`config.mk`:
```
export PLATFORM = ihp-sg13g2
export DESIGN_NAME = servo_pwm_multi
export DESIGN_NICKNAME = d
export VERILOG_FILES = /design/src/rtl/servo_pwm_pkg.sv /design/src/rtl/servo_pwm_channel.sv /design/src/rtl/servo_pwm_multi.sv
export SDC_FILE = /design/constraint.sdc
export NUM_CORES = 1
export LEC_CHECK = 0
export BUFFER_PORTS_ARGS = -buffer_cell sg13g2_buf_2
export CORE_MARGIN = 30
export CORE_UTILIZATION = 35
export DETAILED_ROUTE_END_ITERATION = 8
export GPL_ROUTABILITY_DRIVEN = 0
export SYNTH_ARGS = -nofsm -noshare
export SYNTH_HDL_FRONTEND = slang
export SYNTH_SLANG_ARGS = --single-unit
```
`constraint.sdc`:
```
create_clock -name clk -period 1.8 [get_ports clk]
set_input_delay 0 -clock clk [delete_from_list [all_inputs] [get_ports clk]]
set_output_delay 0 -clock clk [all_outputs]
set_load 0.03 [all_outputs]
```
`src/rtl/servo_pwm_pkg.sv`:
```
// Shared definitions for the multi-channel servo PWM generator.
// Default timing constants, the position word type and the clamp helper.
package servo_pwm_pkg;

    localparam int unsigned DEF_NUM_CH    = 2;
    localparam int unsigned DEF_POS_W     = 11;
    localparam int unsigned DEF_MAX_POS   = 1000;
    localparam int unsigned DEF_MIN_PULSE = 1000;
    localparam int unsigned DEF_PERIOD    = 3000;
    localparam int unsigned DEF_CNT_W     = 12;
    localparam int unsigned DEF_TICK_DIV  = 100;
    localparam int unsigned DEF_SLEW_STEP = 16;

    typedef logic [DEF_POS_W-1:0] pos_t;

    // Saturate a requested position at the mechanical limit.
    function automatic logic [31:0] clamp_pos(input logic [31:0] value,
                                              input logic [31:0] max_pos);
        return (value > max_pos) ? max_pos : value;
    endfunction

endpackage

```
`src/rtl/servo_pwm_channel.sv`:
```
// One servo channel: shadow/active position registers and the pulse comparator.
// Optional macro SERVO_SLEW_EN limits how far active may move per commit.
module servo_pwm_channel
    import servo_pwm_pkg::*;
#(
    parameter int unsigned POS_W     = DEF_POS_W,
    parameter int unsigned MAX_POS   = DEF_MAX_POS,
    parameter int unsigned MIN_PULSE = DEF_MIN_PULSE,
`ifdef SERVO_SLEW_EN
    parameter int unsigned SLEW_STEP = DEF_SLEW_STEP,
`endif
    parameter int unsigned CNT_W     = DEF_CNT_W
)
(
    input  logic             clk,
    input  logic             rst,
    input  logic             wr_en,
    input  logic [POS_W-1:0] wr_data,
    input  logic             commit,
    input  logic [CNT_W-1:0] cntr,
    output logic             pwm
);

    localparam logic [POS_W-1:0] RESET_POS = POS_W'(MAX_POS / 2);

    logic [POS_W-1:0] shadow;
    logic [POS_W-1:0] active;
    logic [POS_W-1:0] next_active;
    logic [CNT_W-1:0] threshold;

`ifdef SERVO_SLEW_EN
    localparam logic [POS_W-1:0] STEP = POS_W'(SLEW_STEP);
    logic [POS_W-1:0] diff;

    // Move active toward shadow by at most STEP per commit.
    always_comb begin
        next_active = active;
        diff        = '0;
        if (shadow > active) begin
            diff        = shadow - active;
            next_active = active + ((diff > STEP) ? STEP : diff);
        end else if (shadow < active) begin
            diff        = active - shadow;
            next_active = active - ((diff > STEP) ? STEP : diff);
        end
    end
`else
    assign next_active = shadow;
`endif

    assign threshold = CNT_W'(MIN_PULSE) + CNT_W'(active);

    // Shadow takes writes anytime; active only changes at the period boundary.
    always_ff @(posedge clk or posedge rst) begin
        if (rst) begin
            shadow <= RESET_POS;
            active <= RESET_POS;
        end else begin
            if (wr_en)
                shadow <= POS_W'(clamp_pos(32'(wr_data), MAX_POS));
            if (commit)
                active <= next_active;
        end
    end

    // Registered comparator output, one clock behind the period counter.
    always_ff @(posedge clk or posedge rst) begin
        if (rst)
            pwm <= 1'b0;
        else
            pwm <= (cntr < threshold);
    end

endmodule

```
`src/rtl/servo_pwm_multi.sv`:
```
// Multi-channel servo PWM generator: prescaler, period counter, commit
// timing, valid/ready write port and per-channel decode.
// Optional macro SERVO_SLEW_EN enables per-period slew limiting in each channel.
module servo_pwm_multi
    import servo_pwm_pkg::*;
#(
    parameter int unsigned NUM_CH    = DEF_NUM_CH,
    parameter int unsigned POS_W     = DEF_POS_W,
    parameter int unsigned MAX_POS   = DEF_MAX_POS,
    parameter int unsigned MIN_PULSE = DEF_MIN_PULSE,
    parameter int unsigned PERIOD    = DEF_PERIOD,
    parameter int unsigned CNT_W     = DEF_CNT_W,
    parameter int unsigned TICK_DIV  = DEF_TICK_DIV,
    parameter int unsigned SLEW_STEP = DEF_SLEW_STEP,
    localparam int unsigned CH_W     = (NUM_CH > 1) ? $clog2(NUM_CH) : 1
)
(
    input  logic              clk,
    input  logic              rst,
    input  logic              pos_valid,
    input  logic [CH_W-1:0]   pos_ch,
    input  logic [POS_W-1:0]  pos_data,
    output logic              pos_ready,
    output logic [NUM_CH-1:0] pwm_out,
    output logic              period_start
);

    localparam int unsigned PRESC_W = (TICK_DIV > 1) ? $clog2(TICK_DIV) : 1;

    // Elaboration-time sanity checks on the parameter set.
    if (PERIOD <= MIN_PULSE + MAX_POS) begin : g_bad_period
        $error("PERIOD must exceed MIN_PULSE + MAX_POS");
    end
    if (PERIOD - 1 >= (64'd1 << CNT_W)) begin : g_bad_cnt_w
        $error("CNT_W too narrow for PERIOD-1");
    end
    if (SLEW_STEP == 0) begin : g_bad_step
        $error("SLEW_STEP must be non-zero");
    end

    logic [PRESC_W-1:0] presc;
    logic [CNT_W-1:0]   cntr;
    logic               tick;
    logic               wrap;
    logic               ready_en;
    logic               accept;

    assign tick      = (presc == PRESC_W'(TICK_DIV - 1));
    assign wrap      = tick && (cntr == CNT_W'(PERIOD - 1));
    // Writes are refused only in the commit cycle so shadow is stable while copied.
    assign pos_ready = ready_en && !wrap;
    assign accept    = pos_valid && pos_ready;

    // Prescaler: one tick every TICK_DIV clocks.
    always_ff @(posedge clk or posedge rst) begin
        if (rst)
            presc <= '0;
        else if (tick)
            presc <= '0;
        else
            presc <= presc + 1'b1;
    end

    // Period counter: advances on tick, wraps after PERIOD-1.
    always_ff @(posedge clk or posedge rst) begin
        if (rst)
            cntr <= '0;
        else if (wrap)
            cntr <= '0;
        else if (tick)
            cntr <= cntr + 1'b1;
    end

    // period_start marks the first cycle of cntr==0; ready opens one edge after reset.
    always_ff @(posedge clk or posedge rst) begin
        if (rst) begin
            period_start <= 1'b0;
            ready_en     <= 1'b0;
        end else begin
            period_start <= wrap;
            ready_en     <= 1'b1;
        end
    end

    for (genvar i = 0; i < NUM_CH; i++) begin : g_ch
        servo_pwm_channel #(
            .POS_W     (POS_W),
            .MAX_POS   (MAX_POS),
            .MIN_PULSE (MIN_PULSE),
`ifdef SERVO_SLEW_EN
            .SLEW_STEP (SLEW_STEP),
`endif
            .CNT_W     (CNT_W)
        ) u_ch (
            .clk     (clk),
            .rst     (rst),
            .wr_en   (accept && (int'(pos_ch) == i)),
            .wr_data (pos_data),
            .commit  (wrap),
            .cntr    (cntr),
            .pwm     (pwm_out[i])
        );
    end

endmodule

```
# After elaboration in Yosys (flattened, before gate mapping)
# Cells that the tools add are included.
[totals] input_bits=15 register_bits=67 elab_cells=31 out_inout_bits=4
[op_classes] mux=4 order_cmp=3 n_addsub=4 bitwise=1 reduce_logical=7 n_eq_ne=2
[op_table] operator="$add A10 B11 Y12 const A" count=2
[op_table] operator="$lt A12 B12 Y1" count=2
[op_table] operator="$mux W12" count=2
[op_table] operator="$add A12 B1 Y12 const B" count=1
[op_table] operator="$eq A12 B12 Y1 const B" count=1
[op_table] operator="$gt A11 B10 Y1 const B" count=1
[op_table] operator="$mux W11" count=1
[op_table] operator="$add A7 B1 Y7 const B" count=1
[op_table] operator="$eq A7 B7 Y1 const B" count=1
[op_table] operator="$mux W7" count=1
[op_table] operator="$logic_and A1 B1 Y1" count=5
[op_table] operator="$reduce_bool A2 Y1" count=1
[op_table] operator="$logic_not A1 Y1" count=1
[op_table] operator="$not A1 Y1" count=1

# Depth between registers and ports, before layout
# Gate-level depths: netlist of the first run.
[depth] word_depth=6 depth_mapped=9 depth_no_buf=7

# Hierarchy
# Synthesis of the first run repeated with hierarchy kept, for this count alone.
[hier_totals] cells_unflattened=367 hier_area_um2=6094.3
[by_module_without_submodules] mod="servo_pwm_channel" cells_per_inst=129 n_inst=2 seq_area_each_um2=1028.8 area_per_inst_um2=2062.9
[by_module_without_submodules] mod="servo_pwm_multi" cells_per_inst=109 n_inst=1 seq_area_each_um2=1028.8 area_per_inst_um2=1968.6

# Worst setup path before layout of the first run
# Ideal clock, no wire load.
[synth_timing] path_type="reg2reg" start="reg presc[3]" end="reg cntr[9]" slack_ns=0.561 synth_period_minus_slack_ns=1.239 stages_incl_launch_ff=7 path_buffers=0 t_required_ns=1.685 setup_ns=0.115 arrival_ns=1.125 cell_sequence="dfrbpq_1 or2_1 nor4_2 nand4_1 nor3_1 mux2_1 inv_1"
[synth_between] elab_chain_len=3 elab_cells_between_ends=4 cone_classes="1 x eq/ne; 1 x mux; 2 x reduce/logical"
[synth_rtl] element="start: declaration" line_no="servo_pwm_multi.sv:41" source="logic [PRESC_W-1:0] presc;"
[synth_rtl] element="start signal: assignment" line_no="servo_pwm_multi.sv:61" source="presc <= presc + 1'b1;"
[synth_rtl] element="$eq A7 B7 Y1 (*)" line_no="servo_pwm_multi.sv:48" source="assign tick = (presc == PRESC_W'(TICK_DIV - 1));"
[synth_rtl] element="$logic_and A1 B1 Y1" line_no="servo_pwm_multi.sv:49" source="assign wrap = tick && (cntr == CNT_W'(PERIOD - 1));"
[synth_rtl] element="$mux W12 or $reduce_bool A2 Y1 (tied branches)"
[synth_rtl] element="end signal: assignment" line_no="servo_pwm_multi.sv:71" source="cntr <= cntr + 1'b1;"
[synth_rtl] element="end: declaration" line_no="servo_pwm_multi.sv:42" source="logic [CNT_W-1:0] cntr;"
# Mark *: on every way between the ends. The rest lies on a longest branch, timed or not.
# A chain may end at the register's enable or synchronous reset.

# Final worst setup path of the first run
[layout_timing] start="reg cntr[2]" end="reg g_ch[0].u_ch.shadow[3]"
[layout_between] elab_chain_len=6
[layout_rtl] element="$eq A12 B12 Y1" line_no="servo_pwm_multi.sv:49"
[layout_rtl] element="$logic_and A1 B1 Y1" line_no="servo_pwm_multi.sv:49"
[layout_rtl] element="$logic_not A1 Y1" line_no="servo_pwm_multi.sv:51" source="assign pos_ready = ready_en && !wrap;"
[layout_rtl] element="$logic_and A1 B1 Y1" line_no="servo_pwm_multi.sv:51"
[layout_rtl] element="$logic_and A1 B1 Y1" line_no="servo_pwm_multi.sv:52" source="assign accept = pos_valid && pos_ready;"
[layout_rtl] element="$logic_and A1 B1 Y1" line_no="servo_pwm_multi.sv:97" source=".wr_en (accept && (int'(pos_ch) == i)),"
[layout_rtl] element="end signal: assignment" line_no="servo_pwm_channel.sv:60" source="shadow <= POS_W'(clamp_pos(32'(wr_data), MAX_POS));"
[layout_rtl] element="end: declaration" line_no="servo_pwm_channel.sv:26" source="logic [POS_W-1:0] shadow;"
# No other way between the ends.

==> results of run 1 <==
flip-flops by register name (all words and copies together), names as in the netlist:
signal / count
ready_en: 1
period_start: 1
presc: 7
g_ch.u_ch.next_active: 20
cntr: 12
g_ch.u_ch.active: 20
g_ch.u_ch.pwm: 2
worst max-delay path by stage:
stage | endpoint | slack (ns)
final | g_ch[0].u_ch.next_active[3] | 0.26
after global routing | g_ch[0].u_ch.active[5] | 0.10
after CTS | g_ch[1].u_ch.active[5] | 0.12
after detailed placement | g_ch[1].u_ch.active[5] | 0.14
after global placement | g_ch[0].u_ch.active[5] | 0.16
after floorplan | cntr[0] | 0.49
report_power, final:
| part | internal (mW) | switching [mW] |
|---|---|---|
| logic | 0.0699 | 0.0431 |
| clock network | 0.670 | 0.376 |
| registers | 1.96 | 0.0241 |
| total | 2.70 | 0.443 |
synth_stat cells:
cell       n  area [um2]
or2_2      1        10.9
mux2_1    37         671
nand2b_1   9        81.6
nor2_2     2        21.8
inv_2      3        21.8
nand2_2    1        10.9
nand4_1    7        76.2
a21oi_1   13         118
a22oi_1    9        97.6
nor3_1     5        45.4
xnor2_1   13         189
o21ai_1   20         181
buf_4      7         102
a221oi_1   6        87.1
xor2_1     6        87.1
buf_2      1        9.07
nor4_1     1        10.9
dfrbpq_1  63        3090
buf_1      3        21.8
and4_1     1        14.5
nand2_1   21         152
nand3b_1   1        12.7
and2_1    11        99.8
nor2_1    16         116
inv_1     18        98.0
buf_8      2        47.2
nor4_2     1        21.8
or2_1     11        99.8
nor2b_1    3        27.2
or3_1      1        12.7
a21o_1     1        12.7
tiehi      1        7.26
nand3_1   18         163
cell type report:
cell class / count / area (um2) / share of cell area
clock buffers: 17 / 392 / 0.0592
clock inverters: 1 / 5.44 / 0.000823
inverters: 21 / 120 / 0.0181
multi-input cells: 215 / 2420 / 0.366
flip-flops and latches: 63 / 3090 / 0.466
tie cells: 1 / 7.26 / 0.00110
repair buffers: 56 / 584 / 0.0883
layer usage:
metal,vias to the layer above,track usage
Metal2,1024,0.0896
Metal3,44,0.0590
Metal5,-,0
Metal4,0,0
Metal1,1252,-
per-stage QoR:
step                      utilization  power, mW  worst slack, ns  hold WS, ns
after floorplan                     -       2.06            0.488        0.166
after global placement          0.361       2.09            0.165        0.242
after detailed placement        0.361       2.10            0.144        0.249
after CTS                       0.399       3.17            0.120       0.0205
after global routing            0.400       3.23            0.102       0.0312
final                           0.400       3.14            0.256       0.0201
cell families after synthesis:
family          count (synthesis)  synth area share
xor+xnor                       19            0.0474
compound gates                 49            0.0854
mux                            37             0.115
simple gates                  110             0.168
other cells                     1           0.00125
buf+inv                        34            0.0515
flops                          63             0.531
timing repair:
item                                   4_1_cts  5_1_grt
setup endpoints to repair                    0        2
endpoints found under the hold margin       20        0
hold buffers                                15        0
setup buffers                                0        1
worst max-delay path: cells and delay by family, from the launching register on:
| family | cells | cell delay, ns |
|---|---|---|
| buf+inv | 2 | 0.29 |
| flops | 1 | 0.26 |
| mux | 1 | 0.15 |
| simple gates | 5 | 0.73 |
==> metrics.cfg, run 1 <==
[run_status]
status = finished, violations left
violations = max-fanout violations

[yosys]
syn_area_um2 = 5820
ys_seq_elements = 63
synth-seq-area-share = 0.531
ys_types = 33
syn-num-nets = 328
yosys_warnings = 1
syn_area_per_cell_um2 = 18.6
synthCells = 313

[power_and_ir_drop]
powerDensity_nw_per_um2 = 475
p_leak_nw = 661
irDropWorstVdd_mv = 5.67

[critical_path]
cp_max_fo = 8
arrival_ns = 1.75
cp_slowest_cell = dfrbpq_1
crit_type = reg -> reg
crit_start = cntr[2]
worstRegToRegCells = 8
crit_path_max_incr_delay_ns = 0.26
rrSetupSlack_ns = 0.26
r2r_start = cntr[2]
r2r-end = g_ch[0].u_ch.next_active[3]
start_kind = register
crit_chain = nand3_1 -> nor4_2 -> nand3_1 -> buf_4 -> nand3_1 -> nor2_1 -> buf_1 -> mux2_1
cp-end-kind = register
required_ns = 2.01
worst_path_most_repeated_cell = nand3_1

[final_layout]
layout_common_cells = dfrbpq_1, mux2_1, nand2_1, buf_1, o21ai_1
n_antenna_cell = 0
drive_above_1_share = 0.120
area_growth_pct = 13.8
layout_commonest_cell = dfrbpq_1
nets = 390
fillers = 1001
finalNonFillerCells = 374
final_area_um2 = 6620

[clock_network]
cts_resized = 0
cts_sinks = 63
root_buffer = buf_4
cts_made_buffers = 17
clk_path_buf_depth = 2
clk_latency_ns = 0.33
clkSlewWorstSetupHoldPaths_ns = 0.03
htree_levels = 4
cts_tree = done

[floorplanning]
dieWidth_um = 189
io_pins = 19
fp.dieH_um = 189
tap_cells = 0
dieArea_um2 = 35700
core_um2 = 16500
rows = 34
initial_core_util = 0.352

[timing]
fmax_ghz = 0.648
worst_pin_slew_ns = 0.420
hold_viol_final = 0
skew_ns = 0.00455
setup_viol = 0
tns_ns = 0
rsz0062_at_grt = false
drv_fanout = 1
finalCritPeriodShare = 0.858
slew_headroom = 0.832
finalCriticalPeriod_ns = 1.54
slew_viol_final = 0

[drt]
wire_per_inst_um = 23.9
drc = 0
dr_wl_metal4_um = 117
via_per_inst = 6.20
drt-total-wl_mm = 8.96
dr_wl_metal3_mm = 3.97
dr.first_iter.drc_count = 104
drt-metal2-wl_mm = 4.87
dr.pass1.iters = 4
highest_layer = Metal4
dr_total_vias = 2320
detail-route-antenna-nets = 0

[grt]
grt_overflow = 0
grt_pass1_wl_mm = 14.9
grt_usage = 0.0363
antenna_found_initial = 0
grt_pass1_vias = 2376
grt_max_degree = 17

[placement]
port_buffers = 18
post_dp_cell_area_um2 = 5960
placed_cells = 340
dp_hpwl_mm = 6.72

[worst_hold_path]
hold_path_class = in -> async

[run]
maxCapViolations = 0

No activity file was read; power rests on OpenSTA's default activity.
==> inputs of run 2 (changes only) <==
Clock period 1.8 ns to 1.25 ns, I/O delays scaled along.
==> run 2 against run 1 <==
  * The flow finishes with violations (max-fanout violations, negative setup slack)
  * Hold slack better by 0.018 ns
  * Combinational power increased by 49%
  * Utilization grew 3.1 points
  * Count of clock-buffer cells in the layout did not move
  * Cell area up 7.7%
  * First-iteration DRC count down 30%
  * Largest power group unchanged
==> metrics.cfg, run 2 (synthesis gave the netlist of run 1 again) <==
[run_status]
status = finished, violations left
violations = max-fanout violations, negative setup slack

[timing]
hold_viol_final = 0  ; unchanged
slew_headroom = 0.919  ; +0.0869
tns_ns = -0.0230  ; -0.0230 ns
finalCriticalPeriod_ns = 1.27  ; -0.273 ns
rsz0062_at_grt = true
slew_viol_final = 0  ; unchanged
drv_fanout = 1  ; unchanged
setup_viol = 2  ; +2
worst_pin_slew_ns = 0.202  ; -0.218 ns
fmax_ghz = 0.787  ; +21%
setup_ws_ns = -0.0208  ; -0.277 ns
skew_ns = 0.00346  ; -0.00109 ns
finalCritPeriodShare = 1.02  ; +0.159

[floorplanning]
core_um2 = 16500  ; unchanged
tap_cells = 0  ; unchanged
dieArea_um2 = 35700  ; unchanged
dieWidth_um = 189  ; unchanged
rows = 34  ; unchanged
io_pins = 19  ; unchanged
fp.dieH_um = 189  ; unchanged
initial_core_util = 0.352  ; unchanged

[critical_path]
arrival_ns = 1.45  ; -0.30 ns
worstRegToRegCells = 7  ; -1
start_kind = register
rrSetupSlack_ns = -0.02  ; -0.28 ns
r2r_start = cntr[5]
required_ns = 1.43  ; -0.58 ns
cp_max_fo = 4  ; -4
crit_type = reg -> reg
r2r-end = g_ch[1].u_ch.pwm
crit_start = cntr[5]
cp-end-kind = register

[final_layout]
finalNonFillerCells = 420  ; +12%
n_antenna_cell = 0  ; unchanged
fillers = 984  ; -1.7%
regArea_um2 = 3090  ; +0.24%
multi_input_area_um2 = 2470  ; +1.8%
drive_above_1_share = 0.179  ; +0.0583
layout_common_cells = dfrbpq_1, buf_1, mux2_1, buf_2, nand2_1
nets = 436  ; +12%
layout_commonest_cell = dfrbpq_1
area_growth_pct = 22.5

[placement]
post-place-ws_ns = -0.0260  ; -0.170 ns
placed_cells = 371  ; +9.1%
dp_hpwl_mm = 7.04  ; +4.9%
port_buffers = 18  ; unchanged

[clock_network]
htree_levels = 4  ; unchanged
cts_made_buffers = 17  ; unchanged
root_buffer = buf_4
cts_sinks = 63  ; unchanged
clk_path_buf_depth = 2  ; unchanged
cts_tree = done
clkSlewWorstSetupHoldPaths_ns = 0.03  ; about the same
clk_latency_ns = 0.33  ; about the same

[power_and_ir_drop]
p_leak_nw = 634  ; -4.1%
p_total_mw = 4.51  ; +44%
irDropWorstVdd_mv = 6.89  ; +22%
powerDensity_nw_per_um2 = 633  ; +33%

[drt]
detail-route-antenna-nets = 0  ; unchanged
drt-total-wl_mm = 9.22  ; +2.9%
dr_total_vias = 2396  ; +3.3%
dr.first_iter.drc_count = 73  ; -30%
drc = 0  ; unchanged
dr.pass1.iters = 4  ; unchanged
wire_per_inst_um = 22.0  ; -8.3%
via_per_inst = 5.70  ; -8.0%

[grt]
grt_max_degree = 17  ; unchanged
grt_overflow = 0  ; unchanged
grt_pass1_vias = 2379  ; +0.13%
grt_usage = 0.0369  ; +0.000542
antenna_found_initial = 0  ; unchanged
grt_pass1_wl_mm = 15.1  ; +1.6%

[worst_hold_path]
min_from = pos_ch
min_path_cells = 4
hold_path_class = in -> reg
min_to = g_ch[0].u_ch.next_active[2]

[run]
maxCapViolations = 0  ; unchanged

-- run 2: power breakdown --
group / internal [mW] / switching [mW]
registers: 2.82 / 0.0328
clock network: 0.964 / 0.526
logic: 0.107 / 0.0610
-- run 2: timing repair --
| item | CTS | global route |
|---|---|---|
| hold buffers | 16 | 0 |
| setup endpoints to repair | 23 | 45 |
| resized for setup | 10 | 11 |
| pin swaps | 9 | 21 |
| endpoints found under the hold margin | 22 | 0 |
| setup buffers | 12 | 4 |
-- run 2: per-layer routing --
layer,wire (um),track usage,vias up
Metal2,5060,0.0940,1014
Metal3,3940,0.0567,32
Metal1,-,-,1350
Metal5,0,0,-
Metal4,220,0.000987,0
-- run 2: critical path: stages, from the launching register on --
cell      delay [ns]
dfrbpq_2        0.20
inv_1           0.08
nor2_1          0.05
a221oi_1        0.22
o21ai_1         0.14
a221oi_1        0.20
o21ai_1         0.09
a221oi_1        0.14
-- run 2: through the flow --
stage	cell area (um2)	utilization	hold WS, ns
floorplan	5820	-	0.166
global placement	6260	0.379	0.238
detailed placement	6260	0.379	0.242
CTS	7050	0.427	0.0252
global route	7130	0.431	0.0166
finish	7130	0.431	0.0376
-- run 2: how the worst max path moves through the flow --
stage / to / slack (ns)
2_1_floorplan: cntr[9] / 0.01
3_3_place_gp: g_ch[1].u_ch.next_active[0] / 0.03
3_5_place_dp: g_ch[1].u_ch.pwm / -0.03
4_1_cts: pos_ready / -0.02
5_1_grt: g_ch[1].u_ch.pwm / -0.08
6_report: g_ch[1].u_ch.pwm / -0.02
-- run 2: final cells by class --
class,instances,area share
clock buffers,17,0.0550
clock inverters,1,0.000764
inverters,21,0.0178
multi-input cells,215,0.346
flip-flops and latches,63,0.434
tie cells,1,0.00102
repair buffers,102,0.145
